[src/rtl/ram_arb_pkg.sv]
// Shared sizing constants for the dual-port RAM arbiter and its round-robin cells.
package ram_arb_pkg;

  localparam int unsigned ADDR_W_DEF = 12;
  localparam int unsigned DATA_W_DEF = 64;
  localparam int unsigned NUM_REQ    = 2;
  localparam int unsigned HAZ_W      = 16;

endpackage : ram_arb_pkg

[src/rtl/rr_arb2.sv]
// Two-requester round-robin arbiter: combinational grant, pointer flips after each grant.
module rr_arb2
  import ram_arb_pkg::*;
(
  input  logic               clock,
  input  logic               reset_n,
  input  logic [NUM_REQ-1:0] req,
  input  logic               advance,
  output logic [NUM_REQ-1:0] gnt
);

  // ptr == 1 means requester 1 wins a tie
  logic ptr;

  always_comb begin
    gnt = '0;
    case (req)
      2'b01:   gnt = 2'b01;
      2'b10:   gnt = 2'b10;
      2'b11:   gnt = ptr ? 2'b10 : 2'b01;
      default: gnt = '0;
    endcase
  end

  // After a grant, favour whichever requester did not just win
  always_ff @(posedge clock or negedge reset_n) begin
    if (!reset_n) begin
      ptr <= 1'b0;
    end else if (advance && (|gnt)) begin
      ptr <= gnt[0];
    end
  end

endmodule : rr_arb2

[src/rtl/ram_port_arbiter.sv]
// Arbitrates two writers and two readers onto a single-write/single-read RAM,
// stalling a read that collides with a same-cycle write to the same address.
module ram_port_arbiter
  import ram_arb_pkg::*;
#(
  parameter int unsigned ADDR_W = ADDR_W_DEF,
  parameter int unsigned DATA_W = DATA_W_DEF
) (
  input  logic                      clock,
  input  logic                      reset_n,
  input  logic [NUM_REQ-1:0]        wr_req,
  input  logic [NUM_REQ*ADDR_W-1:0] wr_addr,
  input  logic [NUM_REQ*DATA_W-1:0] wr_data,
  output logic [NUM_REQ-1:0]        wr_gnt,
  input  logic [NUM_REQ-1:0]        rd_req,
  input  logic [NUM_REQ*ADDR_W-1:0] rd_addr,
  output logic [NUM_REQ-1:0]        rd_gnt,
  output logic [NUM_REQ-1:0]        rd_valid,
  output logic [DATA_W-1:0]         rd_data,
  output logic                      write,
  output logic [ADDR_W-1:0]         wr_address,
  output logic [DATA_W-1:0]         data_in,
  output logic                      read,
  output logic [ADDR_W-1:0]         rd_address,
  input  logic [DATA_W-1:0]         data_out,
  output logic [HAZ_W-1:0]          hazard_cnt
);

  logic [NUM_REQ-1:0] wr_cand;
  logic [NUM_REQ-1:0] rd_cand;
  logic [ADDR_W-1:0]  wr_sel_addr;
  logic [DATA_W-1:0]  wr_sel_data;
  logic [ADDR_W-1:0]  rd_sel_addr;
  logic               hazard;
  logic               rd_advance;
  logic [NUM_REQ-1:0] rd_inflight;

  rr_arb2 u_wr_arb (
    .clock   (clock),
    .reset_n (reset_n),
    .req     (wr_req),
    .advance (1'b1),
    .gnt     (wr_cand)
  );

  rr_arb2 u_rd_arb (
    .clock   (clock),
    .reset_n (reset_n),
    .req     (rd_req),
    .advance (rd_advance),
    .gnt     (rd_cand)
  );

  // Select the candidate requester's payload on each port
  always_comb begin
    wr_sel_addr = wr_cand[1] ? wr_addr[2*ADDR_W-1:ADDR_W] : wr_addr[ADDR_W-1:0];
    wr_sel_data = wr_cand[1] ? wr_data[2*DATA_W-1:DATA_W] : wr_data[DATA_W-1:0];
    rd_sel_addr = rd_cand[1] ? rd_addr[2*ADDR_W-1:ADDR_W] : rd_addr[ADDR_W-1:0];
  end

  // A read to the address being written this cycle waits one cycle so it sees the new data
  always_comb begin
    hazard     = reset_n && (|wr_cand) && (|rd_cand) && (rd_sel_addr == wr_sel_addr);
    rd_advance = !hazard;
    wr_gnt     = wr_cand & {NUM_REQ{reset_n}};
    rd_gnt     = hazard ? '0 : (rd_cand & {NUM_REQ{reset_n}});
  end

  assign rd_data = data_out;

  always_ff @(posedge clock or negedge reset_n) begin
    if (!reset_n) begin
      write       <= 1'b0;
      wr_address  <= '0;
      data_in     <= '0;
      read        <= 1'b0;
      rd_address  <= '0;
      rd_inflight <= '0;
      rd_valid    <= '0;
      hazard_cnt  <= '0;
    end else begin
      write       <= |wr_gnt;
      read        <= |rd_gnt;
      rd_inflight <= rd_gnt;
      rd_valid    <= rd_inflight;
      if (|wr_gnt) begin
        wr_address <= wr_sel_addr;
        data_in    <= wr_sel_data;
      end
      if (|rd_gnt) begin
        rd_address <= rd_sel_addr;
      end
      if (hazard && (hazard_cnt != {HAZ_W{1'b1}})) begin
        hazard_cnt <= hazard_cnt + HAZ_W'(1);
      end
    end
  end

endmodule : ram_port_arbiter

[config.mk]
export PLATFORM = asap7
export DESIGN_NAME = ram_port_arbiter
export DESIGN_NICKNAME = d
export VERILOG_FILES = /design/src/rtl/ram_arb_pkg.sv /design/src/rtl/rr_arb2.sv /design/src/rtl/ram_port_arbiter.sv
export SDC_FILE = /design/constraint.sdc
export NUM_CORES = 1
export LEC_CHECK = 0
export ABC_AREA = 0
export BUFFER_PORTS_ARGS = -buffer_cell BUFx3_ASAP7_75t_R
export CAP_MARGIN = 20
export CORE_UTILIZATION = 43
export CORNER = BC
export DETAILED_ROUTE_END_ITERATION = 10
export HOLD_SLACK_MARGIN = 6.0
export PLACE_DENSITY = 0.91
export SETUP_SLACK_MARGIN = 10.0
export SYNTH_ARGS = -nofsm -noshare
export SYNTH_HDL_FRONTEND = slang
export SYNTH_HIERARCHICAL = 1
export SYNTH_MINIMUM_KEEP_SIZE = 0
export SYNTH_SLANG_ARGS = --single-unit
[constraint.sdc]
# times in ps, capacitances in fF
create_clock -name clock -period 296 [get_ports clock]
set_input_delay 29.6 -clock clock [delete_from_list [all_inputs] [get_ports clock]]
set_output_delay 29.6 -clock clock [all_outputs]
set_load 2 [all_outputs]
==> results.ini, run 1 <==
[status]
outcome = complete, but fails checks
violations = negative setup slack

[yosys]
synth.top_cells.by_area = DFFASRHQNx1 (43%), AO21x1 (14%), AND2x2 (14%)
ys_seq_elements = 112
synth_cell_type_count = 28
synth_top_area_share = 0.432
yosys.area.top_type = DFFASRHQNx1
synth-seq-area-share = 0.432
synth_area_per_cell_um2 = 0.125
synth_cells = 786
synth_flop_cell = DFFASRHQNx1
ys_async_sr_fraction = 1.00
ys_warn_count = 34
syn_area_um2 = 98.2

[cells_and_area]
post-route-util = 0.592
drive_above_1_share = 0.517
nets = 1405
diodes = 0
fin_area_um2 = 133
area_growth_pct = 35.0
final_cells = 1274

[global_route]
grt_first_pass_wirelength_mm = 4.13
grt_usage = 0.111
grt_pass1_vias = 7830
globalRouteOverflowTotal = 0
grt_max_degree = 74

[placed_design]
dp_cells = 1222
numPortBuffers = 293
dpl-instance-area_um2 = 127
place_hpwl_mm = 2.19
gp_congestion = 0.600

[critical_path]
cp.arrival_ps = 294
worstSetupPathType = flip-flop to output port
required_ps = 266
cp_max_fo = 7
critPathSlowestCell = DFFASRHQNx1
cp_cell_sequence = AOI21x1 -> BUFx6f -> BUFx6f -> AND2x4 -> AO21x1 -> XOR2x2 -> OR4x1 -> OR4x2 -> AND3x4 -> BUFx6f
critPathCaptureType = output port
cpMostUsedCell = BUFx6f
start_kind = flip-flop
max_stage_delay_ps = 48

[clocking]
cts_max_level = 3
cts.clk_slew.worst_paths_ps = 27
numCtsBuffers = 9
cts_buffer_depth = 2
cts_sinks = 112
root_buffer = BUFx4
cts_tree = built
clk_latency_ps = 52

[routing]
first_iter_violations = 176
drt_wl_total_mm = 2.76
viasPerCell = 6.52
first_pass_iters = 4
via_count = 8302
avgRoutedWirePerCell_um = 2.17
drtAntennaViolNets = 0
route.detailed.drc = 0

[pwr]
peakVddDrop_v = 0.00374
powerDensity_nw_per_um2 = 13400
switchingPower_uw = 613
p_int_mw = 1.17
p_sw_frac = 0.344
pwr-share-comb = 0.447
power_frac_seq = 0.358
leakage_nw = 74.7
p_clk_frac = 0.194

[sta]
setup_viol = 2
slew_violations = 0
setup_slack_ps = -27.6
rsz0062_at_grt = true
finalHoldViolCount = 0
slew_headroom = 0.418
max_freq_mhz = 3090
worst_pin_slew_ps = 186
period_needed_ps = 324
min_period_over_period = 1.09
fin_skew_ps = 5.01

[floorplanning]
io_pins = 422
die_y_um = 17.1
start_util = 0.439
die-area_um2 = 293
rows = 55
die_w_um = 17.1
core_area_um2 = 224

[min_path]
holdCritPathClass = input pin to flip-flop

[flow_run]
maxCapViolCount = 0

==> cells by family after synthesis <==
family | count (synthesis) | synth area share
simple gates | 218 | 0.199
compound gates | 212 | 0.201
buf+inv | 222 | 0.135
xor+xnor | 19 | 0.0313
other cells | 3 | 0.00134
flops | 112 | 0.432
==> power by group through the flow <==
stage          clock, mW  combinational [mW]  sequential [mW]
2_1_floorplan          0               0.499            0.650
3_3_place_gp           0               0.768            0.651
3_5_place_dp           0               0.774            0.653
4_1_cts            0.348               0.786            0.638
5_1_grt            0.364               0.829            0.643
6_report           0.346               0.796            0.638
==> cell usage after synthesis (all sizes together), types with 4 or more instances <==
cell	n
OR5	6
XOR2	7
OR2	13
OR4	15
AND3	6
AO21	161
BUF	106
NOR2	7
NAND2	5
OAI21	4
OR3	11
OA21	30
AND2	155
INV	116
XNOR2	12
DFFASRHQN	112
AOI21	12
==> layout make-up <==
cell class / count / area (um2)
Timing Repair Buffer: 355 / 31.2
Inverter: 116 / 5.15
Timing Repair inverter: 1 / 0.0583
Tap cell: 110 / 3.21
Sequential cell: 112 / 42.5
Multi-Input combinational cell: 450 / 42.9
Tie cell: 114 / 4.99
Clock buffer: 11 / 1.33
Fill cell: 1154 / 91.2
Clock inverter: 5 / 1.25
==> worst max-delay path, delay by kind of cell (launching register included) <==
kind            cells  cell delay (ps)
buf+inv             3               44
compound gates      2               29
simple gates        4               99
xor+xnor            1               20
flops               1               48
==> per-layer routing <==
metal | part of all wire | routed length [um] | track usage
M2 | 0.31 | 851 | 0.229
M6 | 0.0029 | 8 | 0.00507
M7 | 0 | 0 | 0
M3 | 0.44 | 1220 | 0.201
M4 | 0.15 | 420 | 0.0527
M5 | 0.096 | 264 | 0.0689
==> worst paths after layout <==
| path | startpoint | end | slack (ps) | cells past startpoint |
|---|---|---|---|---|
| worst min register to register | rd_inflight[1]$_DFF_PN0_ | rd_valid[1]$_DFF_PN0_ | 33 | 1 |
| worst max-delay path | u_wr_arb/ptr$_DFFE_PN0P_ | rd_gnt[0] | -28 | 10 |
| max in group asynchronous | reset_n | data_in[4]$_DFFE_PN0P_ | 222 | 3 |
| worst min-delay path | wr_data[11] | data_in[11]$_DFFE_PN0P_ | 9 | 4 |
| worst max register to register | u_wr_arb/ptr$_DFFE_PN0P_ | rd_address[5]$_DFFE_PN0P_ | 0.9 | 12 |
| min in group asynchronous | reset_n | rd_inflight[1]$_DFF_PN0_ | 11 | 4 |
==> repair_timing <==
item,CTS,global route
hold endpoints to repair,7,10
hold buffers,9,10
gates resized for setup,4,9
pin swaps,2,7
setup buffers,5,7
setup endpoints to repair,16,20
cloned,2,3
==> sequential cells by signal (all words and copies together) (netlist names) <==
name          cells
rd_inflight       2
wr_address       12
hazard_cnt       16
rd_address       12
write             1
u_rd_arb/ptr      1
read              1
rd_valid          2
data_in          64
u_wr_arb/ptr      1
==> cell usage in the layout (no fill, tap or decap), types with 2 or more instances in the layout <==
master	instances
BUFx3	326
AO21x1	154
AND2x2	153
TIEHIx1	114
INVx1	113
DFFASRHQNx1	112
OA21x2	30
BUFx2	21
OR4x1	14
OR2x2	13
AOI21x1	12
OR3x1	11
XNOR2x2	10
BUFx4	9
BUFx6f	8
XOR2x2	7
AO21x2	7
OR5x1	6
NOR2x1	6
AND3x1	5
OAI21x1	4
NAND2x1	4
CKINVDCx6p67	3
INVx2	2
INVx3	2
AND2x4	2
OAI22x1	2
AO22x1	2
NAND2x2	2
XNOR2x1	2
INVx5	2
==> through the flow <==
step,hold WS (ps),setup slack (ps),total power [mW],TNS [ps]
finish,8.67,-27.6,1.78,-54.5
global route,6.01,-38.3,1.84,-87.6
floorplan,12.7,3.06,1.15,0
CTS,7.23,-36.5,1.77,-74.6
global placement,31.8,1.14,1.42,0
detailed placement,31.8,-1.03,1.43,-1.03
Power figures use the tool's default switching activity.
==> run 2, diff against run 1 <==
- BUFFER_PORTS_ARGS: -buffer_cell BUFx3_ASAP7_75t_R -> -buffer_cell BUFx2_ASAP7_75t_R
- CORE_MARGIN: default -> 1
==> run 2 against run 1 <==
Compared with the run above:
- the flow still finishes with violations (negative setup slack)
- fmax fell by 0.84%
- via count rose by 2.6%
- cell count fell by 0.16%
==> results.ini, run 2 (synthesized netlist as in run 1, its figures left out) <==
[status]
outcome = complete, but fails checks  ; unchanged
violations = negative setup slack  ; unchanged

[routing]
drt_wl_total_mm = 2.80  ; was 2.76 mm
m4_length_um = 404  ; was 420 um
m3_length_mm = 1.19  ; was 1.22 mm
first_pass_iters = 4  ; unchanged
avgRoutedWirePerCell_um = 2.20  ; was 2.17 um
route.detailed.drc = 0  ; unchanged
via_count = 8522  ; was 8302
wl_m2_um = 933  ; was 851 um
first_iter_violations = 214  ; was 176
viasPerCell = 6.70  ; was 6.52
drtAntennaViolNets = 0  ; unchanged

[placed_design]
gp_congestion = 0.617  ; was 0.600
dp_cells = 1223  ; was 1222
place_hpwl_mm = 2.20  ; was 2.19 mm
numPortBuffers = 293  ; unchanged
dpl_worst_slack_ps = 6.55  ; was -1.03 ps
dpl-instance-area_um2 = 123  ; was 127 um2

[clocking]
clk_latency_ps = 52  ; about the same
cts_max_level = 3  ; unchanged
root_buffer = BUFx4  ; unchanged
cts_tree = built  ; unchanged
cts_sinks = 112  ; unchanged
cts_buffer_depth = 2  ; unchanged
numCtsBuffers = 9  ; unchanged
cts.clk_slew.worst_paths_ps = 26  ; was 27 ps

[cells_and_area]
regMostFlops = data_in  ; unchanged
area_growth_pct = 31.0  ; was 35.0%
fin_area_um2 = 129  ; was 133 um2
largest_register_ff_count = 64  ; unchanged
mostFrequentLayoutCells = BUFx2 (304), AO21x1 (157), AND2x2 (152)  ; was BUFx3 (326), AO21x1 (154), AND2x2 (153)
fillCellCount = 1145  ; was 1154
final_common_cell = BUFx2  ; was BUFx3
post-route-util = 0.575  ; was 0.592
diodes = 0  ; unchanged
reg_top3 = data_in (64), hazard_cnt (16)  ; unchanged
drive_above_1_share = 0.515  ; was 0.517
final_cells = 1272  ; was 1274
nets = 1404  ; was 1405

[sta]
slew_violations = 0  ; unchanged
min_period_over_period = 1.10  ; was 1.09
rsz0062_at_grt = true  ; unchanged
fin_setup_tns_ps = -76.5  ; was -54.5 ps
period_needed_ps = 326  ; was 324 ps
worst_pin_slew_ps = 157  ; was 186 ps
fin_skew_ps = 5.54  ; was 5.01 ps
max_freq_mhz = 3060  ; was 3090 MHz
slew_headroom = 0.510  ; was 0.418
hold_slack_ps = 8.73  ; was 8.67 ps
finalHoldViolCount = 0  ; unchanged
setup_viol = 5  ; was 2
setup_slack_ps = -30.4  ; was -27.6 ps

[pwr]
powerDensity_nw_per_um2 = 13100  ; was 13400 nW/um2
p_sw_frac = 0.358  ; was 0.344
power.total_mw = 1.69  ; was 1.78 mW
p_clk_frac = 0.187  ; was 0.194
pwr-share-comb = 0.435  ; was 0.447
p_int_mw = 1.08  ; was 1.17 mW
switchingPower_uw = 606  ; was 613 uW
peakVddDrop_v = 0.00382  ; was 0.00374 V
leakage_nw = 69.8  ; was 74.7 nW
power_frac_seq = 0.378  ; was 0.358

[global_route]
grt_usage = 0.112  ; was 0.111
grt_max_degree = 74  ; unchanged
globalRouteOverflowTotal = 0  ; unchanged
grt_first_pass_wirelength_mm = 4.12  ; was 4.13 mm
grt_pass1_vias = 7744  ; was 7830

[critical_path]
cp.arrival_ps = 297  ; was 294 ps
max_stage_delay_ps = 49  ; was 48 ps
path_delay_family = simple AND/OR/NAND/NOR gates  ; unchanged
worstSetupPathType = flip-flop to output port  ; unchanged
start_kind = flip-flop  ; unchanged
critPathCaptureType = output port  ; unchanged
cp_cell_sequence = AOI21x1 -> BUFx3 -> AND2x2 -> AO21x1 -> XOR2x2 -> OR4x1 -> OR4x2 -> AND3x4 -> BUFx6f  ; was AOI21x1 -> BUFx6f -> BUFx6f -> AND2x4 -> AO21x1 -> XOR2x2 -> OR4x1 -> OR4x2 -> AND3x4 -> BUFx6f
required_ps = 266  ; about the same
critPathSlowestCell = DFFASRHQNx1  ; unchanged
cp_max_fo = 5  ; was 7
rrSetupSlack_ps = -12  ; was 0.9 ps
crit_buf_inv = 2  ; was 3

[floorplanning]
die_w_um = 17.1  ; unchanged
die_y_um = 17.1  ; unchanged
io_pins = 422  ; unchanged
die-area_um2 = 293  ; unchanged
core_area_um2 = 224  ; unchanged
start_util = 0.439  ; unchanged
rows = 55  ; unchanged

[flow_run]
maxCapViolCount = 0  ; unchanged

[min_path]
holdCritPathClass = input pin to flip-flop  ; unchanged

==> run 2: area by class of cell <==
class | count | area [um2] | share of cell area
timing repair inverter | 1 | 0.0583 | 0.000454
multi-input combinational | 450 | 42.9 | 0.334
timing repair buffer | 354 | 27.5 | 0.214
tap | 110 | 3.21 | 0.0249
clock inverter | 5 | 1.21 | 0.00941
sequential | 112 | 42.5 | 0.330
tie | 114 | 4.99 | 0.0388
inverter | 116 | 5.15 | 0.0400
clock buffer | 10 | 1.09 | 0.00850
==> run 2: worst paths after layout <==
check,start,to,cells after the start
max,u_rd_arb/ptr$_DFFE_PN0P_,rd_gnt[0],9
min reg2reg,rd_inflight[1]$_DFF_PN0_,rd_valid[1]$_DFF_PN0_,1
min,rd_addr[7],rd_address[7]$_DFFE_PN0P_,3
max reg2reg,u_wr_arb/ptr$_DFFE_PN0P_,hazard_cnt[15]$_DFFE_PN0P_,13
min in group asynchronous,reset_n,hazard_cnt[3]$_DFFE_PN0P_,4
max in group asynchronous,reset_n,data_in[36]$_DFFE_PN0P_,4
==> run 2: worst min-delay path, cell delays in order <==
cell,delay (ps)
BUFx2,11
AO21x1,17
OA21x2,17
==> run 2: timing repair <==
item / CTS / global route
setup endpoints to repair: 2 / 28
endpoints found under the hold margin: 13 / 4
hold buffers: 8 / 4
resized for setup: 7 / 17
gates cloned: 2 / 4
pin swaps: 25 / 21
setup buffers: 7 / 10
==> run 2: power groups by stage <==
stage	combinational, mW	clock (mW)	sequential [mW]
floorplan	0.499	0	0.650
global placement	0.705	0	0.652
detailed placement	0.711	0	0.654
CTS	0.724	0.318	0.639
global route	0.765	0.335	0.643
finish	0.735	0.317	0.639
==> run 2: layer usage <==
layer	vias to the layer above	GRT usage	share of wire
M3	802	0.194	0.43
M2	4330	0.246	0.33
M1	3047	-	-
M7	-	0	0
M4	305	0.0477	0.14
M6	0	0.00507	0.0032
M5	38	0.0673	0.094
==> run 3, diff against run 2 <==
- CORE_ASPECT_RATIO: default -> 1.5
- CORE_UTILIZATION: 43 -> 41
- PLACE_DENSITY: 0.91 -> 0.88
- SLEW_MARGIN: default -> 20
==> run 3 against run 2 <==
Compared with the run above:
- the run still ends with negative setup slack unresolved
- total power decreased by 0.82%
- die area increased by 4.7%
- sequential power about the same
- global-route usage decreased by 1.0 points
- via count decreased by 3.8%
- clock-buffer cell count increased by 2
- critical endpoint unchanged
- largest power group unchanged
==> results.ini, run 3 (synthesized netlist as in run 1, its figures left out) <==
[status]
outcome = complete, but fails checks  ; unchanged
violations = negative setup slack  ; unchanged

[cells_and_area]
mostFrequentLayoutCells = BUFx2 (308), AO21x1 (157), AND2x2 (152)  ; was BUFx2 (304), AO21x1 (157), AND2x2 (152)
area_growth_pct = 30.5  ; was 31.0%
final_common_cell = BUFx2  ; unchanged
diodes = 0  ; unchanged
reg_top3 = data_in (64), hazard_cnt (16)  ; unchanged
fin_area_um2 = 128  ; was 129 um2
regMostFlops = data_in  ; unchanged
nets = 1399  ; was 1404
fillCellCount = 1136  ; was 1145
largest_register_ff_count = 64  ; unchanged
drive_above_1_share = 0.513  ; was 0.515
final_cells = 1296  ; was 1272

[sta]
period_needed_ps = 327  ; was 326 ps
setup_slack_ps = -31.3  ; was -30.4 ps
fin_skew_ps = 5.47  ; was 5.54 ps
max_freq_mhz = 3060  ; about the same
slew_violations = 0  ; unchanged
rsz0062_at_grt = true  ; unchanged
worst_pin_slew_ps = 202  ; was 157 ps
min_period_over_period = 1.11  ; was 1.10
finalHoldViolCount = 0  ; unchanged
slew_headroom = 0.370  ; was 0.510
setup_viol = 19  ; was 5

[critical_path]
cp_max_fo = 6  ; was 5
path_delay_family = simple AND/OR/NAND/NOR gates  ; unchanged
timing.rr.end = rd_address[5]$_DFFE_PN0P_  ; was hazard_cnt[15]$_DFFE_PN0P_
r2r_start = u_rd_arb/ptr$_DFFE_PN0P_  ; was u_wr_arb/ptr$_DFFE_PN0P_
max_stage_delay_ps = 48  ; was 49 ps
critPathCaptureType = output port  ; unchanged
start_kind = flip-flop  ; unchanged
critPathSlowestCell = DFFASRHQNx1  ; unchanged
worstSetupPathType = flip-flop to output port  ; unchanged
crit_buf_inv = 2  ; unchanged
cp.arrival_ps = 298  ; was 297 ps
required_ps = 266  ; about the same
cp_cell_sequence = AOI21x1 -> BUFx3 -> AND2x4 -> AOI21x1 -> AO22x1 -> OR4x1 -> OR4x2 -> AND3x4 -> BUFx6f  ; was AOI21x1 -> BUFx3 -> AND2x2 -> AO21x1 -> XOR2x2 -> OR4x1 -> OR4x2 -> AND3x4 -> BUFx6f
rrSetupSlack_ps = -8  ; was -12 ps
cpMostUsedCell = AOI21x1
reg2reg_depth = 13  ; unchanged

[floorplanning]
io_pins = 422  ; unchanged
die_y_um = 21.0  ; was 17.1 um
die_w_um = 14.6  ; was 17.1 um
die-area_um2 = 307  ; was 293 um2
start_util = 0.419  ; was 0.439
core_area_um2 = 234  ; was 224 um2
rows = 69  ; was 55

[pwr]
peakVddDrop_v = 0.00367  ; was 0.00382 V
power.total_mw = 1.68  ; was 1.69 mW
leakage_nw = 68.9  ; was 69.8 nW
powerDensity_nw_per_um2 = 13100  ; about the same

[global_route]
grt_first_pass_wirelength_mm = 3.91  ; was 4.12 mm
grt_usage = 0.101  ; was 0.112
grt_max_degree = 88  ; was 74
grt_pass1_vias = 7985  ; was 7744
globalRouteOverflowTotal = 0  ; unchanged

[placed_design]
dp_cells = 1249  ; was 1223
place_hpwl_mm = 2.04  ; was 2.20 mm
dpl-instance-area_um2 = 123  ; about the same
dpl_worst_slack_ps = -0.935  ; was 6.55 ps
gp_congestion = 0.598  ; was 0.617
numPortBuffers = 293  ; unchanged

[routing]
avgRoutedWirePerCell_um = 2.00  ; was 2.20 um
drtAntennaViolNets = 0  ; unchanged
route.detailed.drc = 0  ; unchanged
drt_wl_total_mm = 2.60  ; was 2.80 mm
wl_m2_um = 729  ; was 933 um
via_count = 8201  ; was 8522
viasPerCell = 6.33  ; was 6.70
first_iter_violations = 148  ; was 214
m4_length_um = 317  ; was 404 um
m3_length_mm = 1.29  ; was 1.19 mm
first_pass_iters = 3  ; was 4

[clocking]
cts_tree = built  ; unchanged
root_buffer = BUFx4  ; unchanged
cts_sinks = 112  ; unchanged
cts_max_level = 3  ; unchanged
numCtsBuffers = 9  ; unchanged
cts.clk_slew.worst_paths_ps = 25  ; was 26 ps
cts_buffer_depth = 2  ; unchanged
clk_latency_ps = 53  ; was 52 ps

[min_path]
holdCritPathClass = input pin to flip-flop  ; unchanged
whs_path_depth = 4  ; was 3
hold_end = data_in[63]$_DFFE_PN0P_  ; was rd_address[7]$_DFFE_PN0P_
min-delay-start = wr_data[63]  ; was rd_addr[7]

[flow_run]
maxCapViolCount = 0  ; unchanged

run 3: worst max path at each step:
| stage | startpoint | endpoint | slack, ps | cells after the start |
|---|---|---|---|---|
| 2_1_floorplan | u_wr_arb/ptr$_DFFE_PN0P_ | u_rd_arb/ptr$_DFFE_PN0P_ | 3 | 12 |
| 3_3_place_gp | rd_req[1] | rd_gnt[0] | 0.7 | 11 |
| 3_5_place_dp | rd_req[1] | rd_gnt[0] | -0.9 | 11 |
| 4_1_cts | u_rd_arb/ptr$_DFFE_PN0P_ | rd_gnt[0] | -27 | 9 |
| 5_1_grt | u_rd_arb/ptr$_DFFE_PN0P_ | rd_gnt[0] | -38 | 9 |
| 6_report | u_rd_arb/ptr$_DFFE_PN0P_ | rd_gnt[0] | -31 | 9 |
run 3: worst reg2reg max path, delay by kind of cell, from the launching register on:
family | cells | stage delay (ps)
AND/OR/NAND/NOR | 4 | 95
flip-flops | 1 | 48
buffers and inverters | 5 | 81
AO/OA/AOI/OAI | 4 | 68
run 3: per-stage QoR:
| step | TNS (ps) | hold slack, ps | util |
|---|---|---|---|
| 2_1_floorplan | 0 | 12.7 | - |
| 3_3_place_gp | 0 | 31.1 | 0.526 |
| 3_5_place_dp | -0.935 | 31.2 | 0.526 |
| 4_1_cts | -52.8 | 6.01 | 0.541 |
| 5_1_grt | -202 | 6.05 | 0.547 |
| 6_report | -137 | 9.49 | 0.547 |
run 3: layout make-up:
| class | instances | area, um2 | area share |
|---|---|---|---|
| multi-input cells | 450 | 42.9 | 0.335 |
| flip-flops and latches | 112 | 42.5 | 0.331 |
| repair buffers | 350 | 26.9 | 0.210 |
| inverters | 116 | 5.15 | 0.0402 |
| tie cells | 114 | 4.99 | 0.0389 |
| well taps | 138 | 4.02 | 0.0314 |
| clock buffers | 12 | 1.40 | 0.0109 |
| clock inverters | 4 | 0.321 | 0.00250 |
run 3: timing repair:
action                                  4_1_cts  5_1_grt
setup buffers                                 6        7
resized for setup                            13       10
endpoints found under the setup margin        2       20
cloned                                        1        1
pin swaps                                    21       21
hold endpoints to repair                     33        3
hold buffers                                 13        3
run 3: report_power, final:
| group | switching (mW) | leakage [nW] | internal [mW] | total [mW] |
|---|---|---|---|---|
| Clock | 0.190 | 1.34 | 0.124 | 0.314 |
| Combinational | 0.355 | 54.7 | 0.370 | 0.724 |
| Sequential | 0.0333 | 12.9 | 0.605 | 0.638 |
run 3: metal layers:
metal / GRT usage / vias to the layer above
M6: 0.00251 / 4
M2: 0.179 / 4133
M4: 0.0396 / 298
M5: 0.0613 / 14
M3: 0.215 / 714
M7: 0 / -
M1: - / 3038
